<file path="config.mk">
export PLATFORM = ihp-sg13g2
export DESIGN_NAME = minute_hour
export DESIGN_NICKNAME = d
export VERILOG_FILES = /design/src/rtl/minute_hour.sv
export SDC_FILE = /design/constraint.sdc
export NUM_CORES = 1
export LEC_CHECK = 0
export ABC_AREA = 0
export BUFFER_PORTS_ARGS = -buffer_cell sg13g2_buf_2
export CAP_MARGIN = 20
export CELL_PAD_IN_SITES_DETAIL_PLACEMENT = 1
export CELL_PAD_IN_SITES_GLOBAL_PLACEMENT = 2
export CORE_ASPECT_RATIO = 0.7
export CORE_MARGIN = 20
export CORE_UTILIZATION = 30
export CTS_CLUSTER_DIAMETER = 50
export DETAILED_ROUTE_END_ITERATION = 8
export GPL_TIMING_DRIVEN = 1
export PLACE_DENSITY_LB_ADDON = 0.3
export REMOVE_ABC_BUFFERS = 1
export SLEW_MARGIN = 20
export SYNTH_ARGS = -nofsm -noshare
export SYNTH_HDL_FRONTEND = slang
export SYNTH_SLANG_ARGS = --single-unit
</file>
<file path="constraint.sdc">
create_clock -name clk -period 1.6 [get_ports clk]
set_input_delay 0.24 -clock clk [delete_from_list [all_inputs] [get_ports clk]]
set_output_delay 0.24 -clock clk [all_outputs]
set_load 0.005 [all_outputs]
</file>
<file path="src/rtl/minute_hour.sv">
// Minutes/hours stage of a BCD clock: counts minute carries from the seconds
// stage, emits a day-rollover pulse, and lets the user set minutes and hours.
module minute_hour #(
  parameter int HOURS = 24
) (
  input  logic       clk,
  input  logic       reset,
  input  logic       ci,
  input  logic       mode_btn,
  input  logic       inc_btn,
  output logic [3:0] ML,
  output logic [3:0] MH,
  output logic [3:0] HL,
  output logic [3:0] HH,
  output logic [1:0] set_state,
  output logic       co
);

  typedef enum logic [1:0] {
    RUN      = 2'b00,
    SET_MIN  = 2'b01,
    SET_HOUR = 2'b10
  } state_t;

  localparam logic [3:0] LAST_HH = 4'((HOURS - 1) / 10);
  localparam logic [3:0] LAST_HL = 4'((HOURS - 1) % 10);

  state_t state, state_next;
  logic   mode_d, inc_d;
  logic   mode_edge, inc_edge;
  logic   min_tick, hour_tick, roll;
  logic   min_last, hour_last;
  logic [3:0] ml_next, mh_next, hl_next, hh_next;

  assign mode_edge = mode_btn & ~mode_d;
  assign inc_edge  = inc_btn & ~inc_d;
  assign set_state = state;

  // Delay registers reset high so a button held through reset yields no edge.
  always_ff @(posedge clk or posedge reset) begin
    if (reset) begin
      mode_d <= 1'b1;
      inc_d  <= 1'b1;
    end else begin
      mode_d <= mode_btn;
      inc_d  <= inc_btn;
    end
  end

  always_ff @(posedge clk or posedge reset) begin
    if (reset) state <= RUN;
    else       state <= state_next;
  end

  always_comb begin
    state_next = state;
    if (mode_edge) begin
      case (state)
        RUN:      state_next = SET_MIN;
        SET_MIN:  state_next = SET_HOUR;
        SET_HOUR: state_next = RUN;
        default:  state_next = RUN;
      endcase
    end
  end

  assign min_last  = (MH >= 4'd5) && (ML >= 4'd9);
  assign hour_last = (HH == LAST_HH) && (HL == LAST_HL);

  // A mode edge takes priority over an inc edge arriving in the same cycle.
  always_comb begin
    min_tick  = 1'b0;
    hour_tick = 1'b0;
    roll      = 1'b0;
    case (state)
      RUN: begin
        if (ci) begin
          min_tick  = 1'b1;
          hour_tick = min_last;
          roll      = min_last && hour_last;
        end
      end
      SET_MIN:  min_tick  = inc_edge && !mode_edge;
      SET_HOUR: hour_tick = inc_edge && !mode_edge;
      default: begin
        min_tick  = 1'b0;
        hour_tick = 1'b0;
      end
    endcase
  end

  always_comb begin
    ml_next = ML + 4'd1;
    mh_next = MH;
    if (ML >= 4'd9) begin
      ml_next = 4'd0;
      mh_next = (MH >= 4'd5) ? 4'd0 : MH + 4'd1;
    end
  end

  always_comb begin
    hl_next = HL + 4'd1;
    hh_next = HH;
    if (hour_last) begin
      hl_next = 4'd0;
      hh_next = 4'd0;
    end else if (HL >= 4'd9) begin
      hl_next = 4'd0;
      hh_next = HH + 4'd1;
    end
  end

  always_ff @(posedge clk or posedge reset) begin
    if (reset) begin
      ML <= 4'd0;
      MH <= 4'd0;
      HL <= 4'd0;
      HH <= 4'd0;
      co <= 1'b0;
    end else begin
      if (min_tick) begin
        ML <= ml_next;
        MH <= mh_next;
      end
      if (hour_tick) begin
        HL <= hl_next;
        HH <= hh_next;
      end
      co <= roll;
    end
  end

endmodule
</file>
==> flow_metrics.tcl, run 1 <==
set metrics [dict create \
    synthesis.area_um2 1830 \
    netlist_top_cells_area "sg13g2_dfrbpq_1 (53%), sg13g2_o21ai_1 (8.4%), sg13g2_inv_1 (3.0%)" \
    fanout_violations 0 \
    remaining_drcs 0 \
    clock_latency_ps 190 \
    antenna-diode-count 0 \
    floorplan.die.height_um 105 \
    timing.final.setup_violations 0 \
    vias_per_cell 6.23 \
    hold_end "mode_d" \
    taps 0 \
    slew-limit-headroom_pct 87.2 \
    routed_wl_um 3390 \
    fillers 399 \
    detailed_place_hpwl_um 2610 \
    overflow 0 \
    reg2reg_setup_slack_ps 380 \
    final_max_slew_viol_count 0 \
    num_vias 835 \
    peakVddDrop_mv 3.06 \
    clock_sink_count 20 \
    power.density_nw_per_um2 726 \
    critical_path_peak_fanout 7 \
    grt_pass1_vias 921 \
    path_common_cell "sg13g2_o21ai_1" \
    hold_path_startpoint "mode_btn" \
    r2r_end "HL[2]" \
    fp.dieArea_um2 14100 \
    worstPathCellList "or2_1 > and4_1 > a22oi_1 > buf_1 > o21ai_1 > o21ai_1" \
    yosysUniqueCellTypes 31 \
    proportion_of_layout_cells_with_a_drive_suffix_above_1_pct 26.1 \
    post_layout_minimum_cycle_time_ps 1220 \
    hold_path.class "input port to flop" \
    synth_top_cell_by_area "sg13g2_dfrbpq_1" \
    fp-row-count 16 \
    clk_path_buf_depth 2 \
    worstPathArrival_ps 1290 \
    cts.repair_timing.setup_buffer_count 0 \
    drt_pre_antenna_iters 4 \
    cts-buffers-inserted 5 \
    ant_nets 0 \
    finalSetupTns_ps 0 \
    share_of_the_synthesized_area_in_the_top_cell_type_pct 53.5 \
    floorplan.initialDensity_pct 32.5 \
    core_region_area_um2 5630 \
    p_leak_nw 218 \
    dominant_register_cell_in_the_synthesized_netlist "sg13g2_dfrbpq_1" \
    worst-setup-path-type "flop to flop" \
    regArea_um2 980 \
    grtUsageTotal_pct 3.63 \
    critical_path.max_stage_delay_ps 240 \
    synth_most_common_cell "sg13g2_dfrbpq_1" \
    maxCapViolations 0 \
    synthesis.instances 105 \
    setup_ws_ps 376 \
    gr-usage-metal4_pct 0 \
    number_of_synthesized_register_bits 20 \
    outcome "finished, final reports clean" \
    ys_top_cells_by_count "sg13g2_dfrbpq_1 (20), sg13g2_o21ai_1 (17), sg13g2_inv_1 (10), sg13g2_nand2b_1 (5)" \
    ioPinCount 24 \
    tightestPinTransition_ps 320 \
    cts_max_level 2 \
    start_kind "flop" \
    cp-end-kind "flop" \
    synth.yosys.seq_area_share_pct 53.5 \
    area.growth.synth_to_final_pct 15.1 \
    grt_first_pass_wirelength_um 5520 \
    post_cts_hold_buffer_count 0 \
    timing.final.hold_violations 0 \
    highest_attainable_clock_frequency_ghz 0.817 \
    avgRoutedWirePerCell_um 25.3 \
    crit_required_ps 1660 \
    crit_slowest_cell "sg13g2_dfrbpq_1" \
    clock_tree_from_tritoncts "built" \
    finalWeightedCongestion 0.491 \
    grt_start_max_net_pins 9 \
    grt_most_used_layer "Metal2" \
    ctsRootBufferMaster "sg13g2_buf_4" \
    synth-warning-count 1 \
    synthesis.area_per_instance_um2 17.5 \
    drt_first_iter_violations 21 \
    period_share_pct 76.5 \
    pre_cts_ws_ps 395 \
    clk_pin_slew_ps 40 \
    fin_skew_ps 0.710 \
    area_of_combinational_cells_with_multiple_inputs_um2 760 \
    crit-reg2reg-launch "MH[0]" \
    antenna_found_initial 0 \
    worst-r2r-cell-count 6 \
    groute.layer.metal3.usage_pct 6.57 \
    port_buffers 22 \
    gr-usage-metal2_pct 8.13 \
    die_x_um 133 \
    rsz0062_at_grt "no" \
    whs_path_depth 2 \
    cts-resized-gates 0 \
    final_nets 141 \
]
cells by family (layout without fill, tap and decap cells):
group / count (synthesis) / in the layout / share of synthesized area (%)
muxes: 3 / 3 / 2.97
xor gates and xnor gates: 3 / 3 / 2.38
and+or+nand+nor: 39 / 39 / 22.3
buffers and inverters: 13 / 42 / 4.65
AOI/OAI and AO/OA: 26 / 26 / 13.9
DFF: 20 / 20 / 53.5
other: 1 / 1 / 0.396
stage by stage:
step	utilization, %	hold WS, ps	area (µm²)	power, mW	std cells
2_1_floorplan	-	279	1800	1.15	102
3_3_place_gp	36.2	282	2040	1.32	129
3_5_place_dp	36.2	297	2040	1.33	129
4_1_cts	37.5	165	2110	1.55	134
5_1_grt	37.5	159	2110	1.62	134
6_report	37.5	171	2110	1.53	134
metal layers:
metal	part of all wire, %	wire length, µm	vias up
Metal1	-	-	439
Metal2	48	1610	394
Metal3	52	1770	2
Metal4	0.24	8	0
Metal5	0	0	-
flip-flops by register name, indices dropped and copies added (netlist names):
name and cells:
HH 4, HL 4, MH 3, ML 4
co 1, inc_d 1, mode_d 1, set_state 2
how the worst max path moves through the flow:
stage                  start  endpoint  cells after the start
floorplan              MH[0]     HL[3]                      5
global placement       MH[0]     HL[3]                      6
detailed placement  mode_btn     HL[3]                      7
CTS                    MH[0]     HL[2]                      6
global route           MH[0]     HL[2]                      6
finish                 MH[0]     HL[2]                      6
report_power, final:
part | total (mW) | switching (mW) | internal [mW]
registers | 0.931 | 0.0994 | 0.832
clock network | 0.222 | 0.107 | 0.115
logic | 0.379 | 0.194 | 0.185
total | 1.53 | 0.401 | 1.13
critical path, delay by kind of cell, from the launching register on:
family | cells | cell delay [ps]
AO/OA/AOI/OAI | 3 | 380
buffers and inverters | 1 | 170
flip-flops | 1 | 240
AND/OR/NAND/NOR | 2 | 300
layout by cell type (no fill, tap or decap), drive strengths merged:
master,synthesis,routed
buf,3,32
dfrbpq,20,20
o21ai,17,17
inv,10,10
nor3,6,6
nand2b,5,5
nand2,5,5
a21oi,5,5
nand4,4,4
nor2,4,4
and4,3,3
mux2,3,3
a21o,3,3
nand3b,3,3
xnor2,3,3
and2,2,2
or2,2,2
nor2b,2,2
and3,1,1
a22oi,1,1
nor4,1,1
nand3,1,1
tielo,1,1
layout make-up:
class / count / area share (%)
flip-flops and latches: 20 / 46.4
multi-input cells: 71 / 36.0
repair buffers: 27 / 11.2
clock buffers: 5 / 3.44
inverters: 10 / 2.58
tie cells: 1 / 0.344
Note: power is estimated with default switching activity, not from simulation.
==> run 2: changes to the inputs <==
==> constraint.sdc (replaced) <==
create_clock -name clk -period 1.15 [get_ports clk]
set_input_delay 0.1725 -clock clk [delete_from_list [all_inputs] [get_ports clk]]
set_output_delay 0.1725 -clock clk [all_outputs]
set_load 0.005 [all_outputs]
==> run 2 against run 1 <==
Net effect:
- sequential share of layout area fell by 1.2 points
- register-to-register slack got worse by 300 ps
- final cell count rose by 5.2%
- via count rose by 2.4%
- final area rose by 2.8%
- hold slack got worse by 67 ps
- sequential cell count did not move
- sequential power rose by 35%
==> flow_metrics.tcl, run 2 (same netlist as run 1, synthesis figures left out) <==
set metrics [dict create \
    r2r_end "MH[1]" \
    grt_pass1_vias 964 \
    area.growth.synth_to_final_pct 18.4 \
    fp.dieArea_um2 14100 \
    finalWeightedCongestion 0.490 \
    fillers 411 \
    remaining_drcs 0 \
    area_of_combinational_cells_with_multiple_inputs_um2 762 \
    outcome "finished, final reports clean" \
    timing.final.setup_violations 0 \
    ioPinCount 24 \
    ctsRootBufferMaster "sg13g2_buf_4" \
    grt_first_pass_wirelength_um 5820 \
    routed_wl_um 3630 \
    clk_pin_slew_ps 40 \
    clock_latency_ps 190 \
    hold_path_startpoint "mode_btn" \
    reg2reg_setup_slack_ps 70 \
    period_share_pct 93.7 \
    reg_top3 "HH x4, HL x4, ML x4" \
    pre_cts_ws_ps 34.2 \
    final_nets 148 \
    ant_nets 0 \
    regArea_um2 982 \
    stdcell_area_um2 2170 \
    power.density_nw_per_um2 1010 \
    post_layout_minimum_cycle_time_ps 1080 \
    maxCapViolations 0 \
    fin_hold_ws_ps 104 \
    peakVddDrop_mv 5.58 \
    clock_sink_count 20 \
    vias_per_cell 6.06 \
    drt_pre_antenna_iters 3 \
    cp-end-kind "flop" \
    highest_attainable_clock_frequency_ghz 0.928 \
    clk_path_buf_depth 2 \
    cts-buffers-inserted 5 \
    floorplan.die.height_um 105 \
    hold_end "mode_d" \
    slew-limit-headroom_pct 89.4 \
    detailed_place_hpwl_um 2840 \
    fin_skew_ps 1.95 \
    p_leak_nw 213 \
    core_region_area_um2 5630 \
    fanout_violations 0 \
    taps 0 \
    critical_path_peak_fanout 5 \
    worst-r2r-cell-count 6 \
    avgRoutedWirePerCell_um 25.7 \
    worst-setup-path-type "flop to flop" \
    mostFrequentLayoutCells "sg13g2_buf_2 (25), sg13g2_dfrbpq_1 (19), sg13g2_o21ai_1 (17), sg13g2_inv_1 (10), sg13g2_buf_1 (9)" \
    drt_first_iter_violations 22 \
    grt_start_max_net_pins 9 \
    rsz0062_at_grt "yes" \
    clock_tree_from_tritoncts "built" \
    antenna-diode-count 0 \
    tightestPinTransition_ps 266 \
    start_kind "flop" \
    proportion_of_layout_cells_with_a_drive_suffix_above_1_pct 28.4 \
    whs_path_depth 2 \
    crit_required_ps 1230 \
    overflow 0 \
    port_buffers 22 \
    fp-row-count 16 \
    grtUsageTotal_pct 3.86 \
    hold_path.class "input port to flop" \
    placement.cell_area_um2 2090 \
    antenna_found_initial 0 \
    num_vias 855 \
    die_x_um 133 \
    setup_ws_ps 72.2 \
    timing.final.hold_violations 0 \
    worstPathArrival_ps 1150 \
    floorplan.initialDensity_pct 32.5 \
    crit-reg2reg-launch "set_state[1]" \
    final_max_slew_viol_count 0 \
    cts_max_level 2 \
    final_common_cell "sg13g2_buf_2" \
]
==> run 2: worst max path at each step <==
| stage | start | endpoint | slack [ps] | depth (start not counted) |
|---|---|---|---|---|
| after floorplan | MH[0] | HL[3] | 50 | 5 |
| after global placement | set_state[1] | MH[1] | 70 | 6 |
| after detailed placement | set_state[0] | MH[1] | 30 | 5 |
| after CTS | set_state[0] | MH[1] | 20 | 5 |
| after global routing | set_state[1] | MH[1] | -2 | 6 |
| final | set_state[1] | MH[1] | 70 | 6 |
==> run 2: worst max-delay path, cell delays in order, from the launching register on <==
cell and delay (ps):
sg13g2_dfrbpq_1 190, sg13g2_buf_1 110, sg13g2_nor2b_2 70, sg13g2_nand4_1 180, sg13g2_a21oi_2 160, sg13g2_and4_1 190, sg13g2_a21o_1 70
==> run 2: per-stage QoR <==
step	utilization (%)	TNS [ps]	power, mW	cells
after global routing	38.5	-1.95	2.33	141
after floorplan	-	0	1.60	102
final	38.5	0	2.20	141
after detailed placement	37.2	0	1.89	136
after CTS	38.5	0	2.22	141
after global placement	37.2	0	1.87	136
==> run 2: final cells by class <==
class | instances | share of cell area [%]
clock buffer | 5 | 3.34
inverter | 10 | 2.51
multi-input combinational | 71 | 35.1
sequential | 20 | 45.2
tie | 1 | 0.334
timing repair buffer | 34 | 13.5
==> run 2: where the power goes <==
part           switching [mW]  internal (mW)
registers              0.0964           1.16
logic                   0.333          0.289
clock network           0.159          0.160
total                   0.589           1.61
==> run 2: timing repair <==
| item | 4_1_cts | 5_1_grt |
|---|---|---|
| hold buffers | 0 | 0 |
| setup buffers | 0 | 0 |
| gates resized for setup | 0 | 2 |
| endpoints found under the hold margin | 0 | 0 |
| endpoints found under the setup margin | 0 | 8 |
==> run 2: metal layers <==
layer	track usage [%]	wire length, µm
Metal2	8.64	1810
Metal3	7.00	1810
Metal4	0	0
Metal5	0	0
==> run 3: changes to the inputs <==
--- a/config.mk
+++ b/config.mk
@@ -9,7 +9,7 @@
 export BUFFER_PORTS_ARGS = -buffer_cell sg13g2_buf_2
 export CAP_MARGIN = 20
 export CELL_PAD_IN_SITES_DETAIL_PLACEMENT = 1
-export CELL_PAD_IN_SITES_GLOBAL_PLACEMENT = 2
+export CELL_PAD_IN_SITES_GLOBAL_PLACEMENT = 1
 export CORE_ASPECT_RATIO = 0.7
 export CORE_MARGIN = 20
 export CORE_UTILIZATION = 30
==> run 3 against run 2 <==
Net effect:
- first-iteration DRC count up 55%
- sequential share of layout area shrank 0.63 points
- maximum frequency grew 0.58%
==> flow_metrics.tcl, run 3 (same netlist as run 1, synthesis figures left out) <==
set metrics [dict create \
    ctsRootBufferMaster "sg13g2_buf_4" \
    remaining_drcs 0 \
    vias_per_cell 5.83 \
    critical_path_buf_inv_count 1 \
    taps 0 \
    grt_start_max_net_pins 9 \
    clock_sink_count 20 \
    power.density_nw_per_um2 996 \
    start_kind "flop" \
    clk_pin_slew_ps 40 \
    final_max_slew_viol_count 0 \
    length_of_routed_metal4_wiring_um 0 \
    peakVddDrop_mv 4.84 \
    clk_path_buf_depth 2 \
    cts-buffers-inserted 5 \
    timing.final.hold_violations 0 \
    core_region_area_um2 5630 \
    slew-limit-headroom_pct 89.4 \
    fin_skew_ps 5.39 \
    pre_cts_ws_ps 26.6 \
    floorplan.initialDensity_pct 32.5 \
    area.growth.synth_to_final_pct 20.1 \
    port_buffers 22 \
    overflow 0 \
    antenna-diode-count 0 \
    cts_max_level 2 \
    detailed_place_hpwl_um 2830 \
    final_nets 147 \
    outcome "finished, final reports clean" \
    finalSetupTns_ps 0 \
    grt_first_pass_wirelength_um 5850 \
    stdcell_count 140 \
    drt_first_iter_violations 34 \
    crit_path_start "set_state[0]" \
    timing.final.setup_violations 0 \
    maxCapViolations 0 \
    ioPinCount 24 \
    tightestPinTransition_ps 266 \
    floorplan.die.height_um 105 \
    p_leak_nw 212 \
    clock_tree_from_tritoncts "built" \
    fp.dieArea_um2 14100 \
    route.layer.metal2.wl_um 2010 \
    hold_end "mode_d" \
    final_common_cell "sg13g2_buf_2" \
    period_share_pct 93.2 \
    finalWeightedCongestion 0.483 \
    crit_required_ps 1220 \
    total_power_mw 2.19 \
    post_cts_hold_buffer_count 0 \
    crit_slowest_cell "sg13g2_dfrbpq_1" \
    hold_path_startpoint "mode_btn" \
    whs_path_depth 2 \
    r2r_end "HH[2]" \
    mostFrequentLayoutCells "sg13g2_buf_2 (24), sg13g2_dfrbpq_1 (19), sg13g2_o21ai_1 (17), sg13g2_inv_1 (10)" \
    worst-r2r-cell-count 6 \
    metal3WireLength_um 1680 \
    worstPathCellList "nor2_2 > and4_1 > a22oi_1 > buf_2 > nand3b_1 > xnor2_1" \
    hold_path.class "input port to flop" \
    routed_wl_um 3690 \
    ant_nets 0 \
    grt_pass1_vias 898 \
    cp-end-kind "flop" \
    die_x_um 133 \
    critical_path.max_stage_delay_ps 210 \
    antenna_found_initial 0 \
    fp-row-count 16 \
    fanout_violations 0 \
    critical_path_peak_fanout 5 \
    setup_ws_ps 78.4 \
    path_delay_family "simple AND/OR/NAND/NOR gates" \
    worstPathArrival_ps 1140 \
    post_layout_minimum_cycle_time_ps 1070 \
    reg2reg_setup_slack_ps 80 \
    proportion_of_layout_cells_with_a_drive_suffix_above_1_pct 30.0 \
    grtUsageTotal_pct 3.93 \
    reg_top3 "HH x4, HL x4, ML x4" \
    placed_cells_incl_taps 134 \
    drt_pre_antenna_iters 4 \
    clock_latency_ps 190 \
    num_vias 816 \
    highest_attainable_clock_frequency_ghz 0.933 \
    crit-reg2reg-launch "set_state[0]" \
    avgRoutedWirePerCell_um 26.4 \
    worst-setup-path-type "flop to flop" \
]
run 3: cell count changes in the layout (fill, tap and decap cells not counted):
cell,delta
sg13g2_buf_2,-1
sg13g2_buf_1,-3
sg13g2_buf_8,+2
sg13g2_buf_4,+1
run 3: cell type report:
| type | count | area, µm² |
|---|---|---|
| sequential | 20 | 982 |
| clock buffer | 5 | 72.6 |
| multi-input combinational | 71 | 762 |
| inverter | 10 | 54.4 |
| timing repair buffer | 33 | 323 |
| fill | 402 | 3430 |
| tie | 1 | 7.26 |
run 3: worst max path at each step:
stage,to,slack (ps),cells past startpoint
floorplan,HL[3],50,5
global placement,HL[3],100,6
detailed placement,HL[3],30,6
CTS,HL[3],20,6
global route,HL[3],-2,6
finish,HH[2],80,6
run 3: layer usage:
layer,track usage (%),vias to the layer above,part of all wire (%)
Metal5,0,-,0
Metal1,-,452,-
Metal3,6.14,0,46
Metal2,10.1,364,54
Metal4,0,0,0
run 3: worst reg2reg max path, delay by kind of cell (launching register included):
family | cells | stage delay, ps
compound gates | 1 | 110
xor+xnor | 1 | 110
buf+inv | 1 | 120
flops | 1 | 210
simple gates | 3 | 400
run 3: stage by stage:
step	utilization [%]	hold WS, ps	instance area [µm²]
final	39.1	101	2200
after CTS	38.7	94.1	2180
after floorplan	-	223	1800
after detailed placement	37.4	294	2110
after global routing	39.1	93.7	2200
after global placement	37.4	289	2110
run 3: power by group:
| part | total (mW) | switching, mW | internal, mW |
|---|---|---|---|
| clock network | 0.317 | 0.157 | 0.160 |
| logic | 0.611 | 0.326 | 0.286 |
| registers | 1.26 | 0.103 | 1.16 |
| total | 2.19 | 0.586 | 1.61 |
run 3: timing repair:
action	CTS	global route
setup buffers	0	1
endpoints found under the setup margin	0	13
resized for setup	0	5
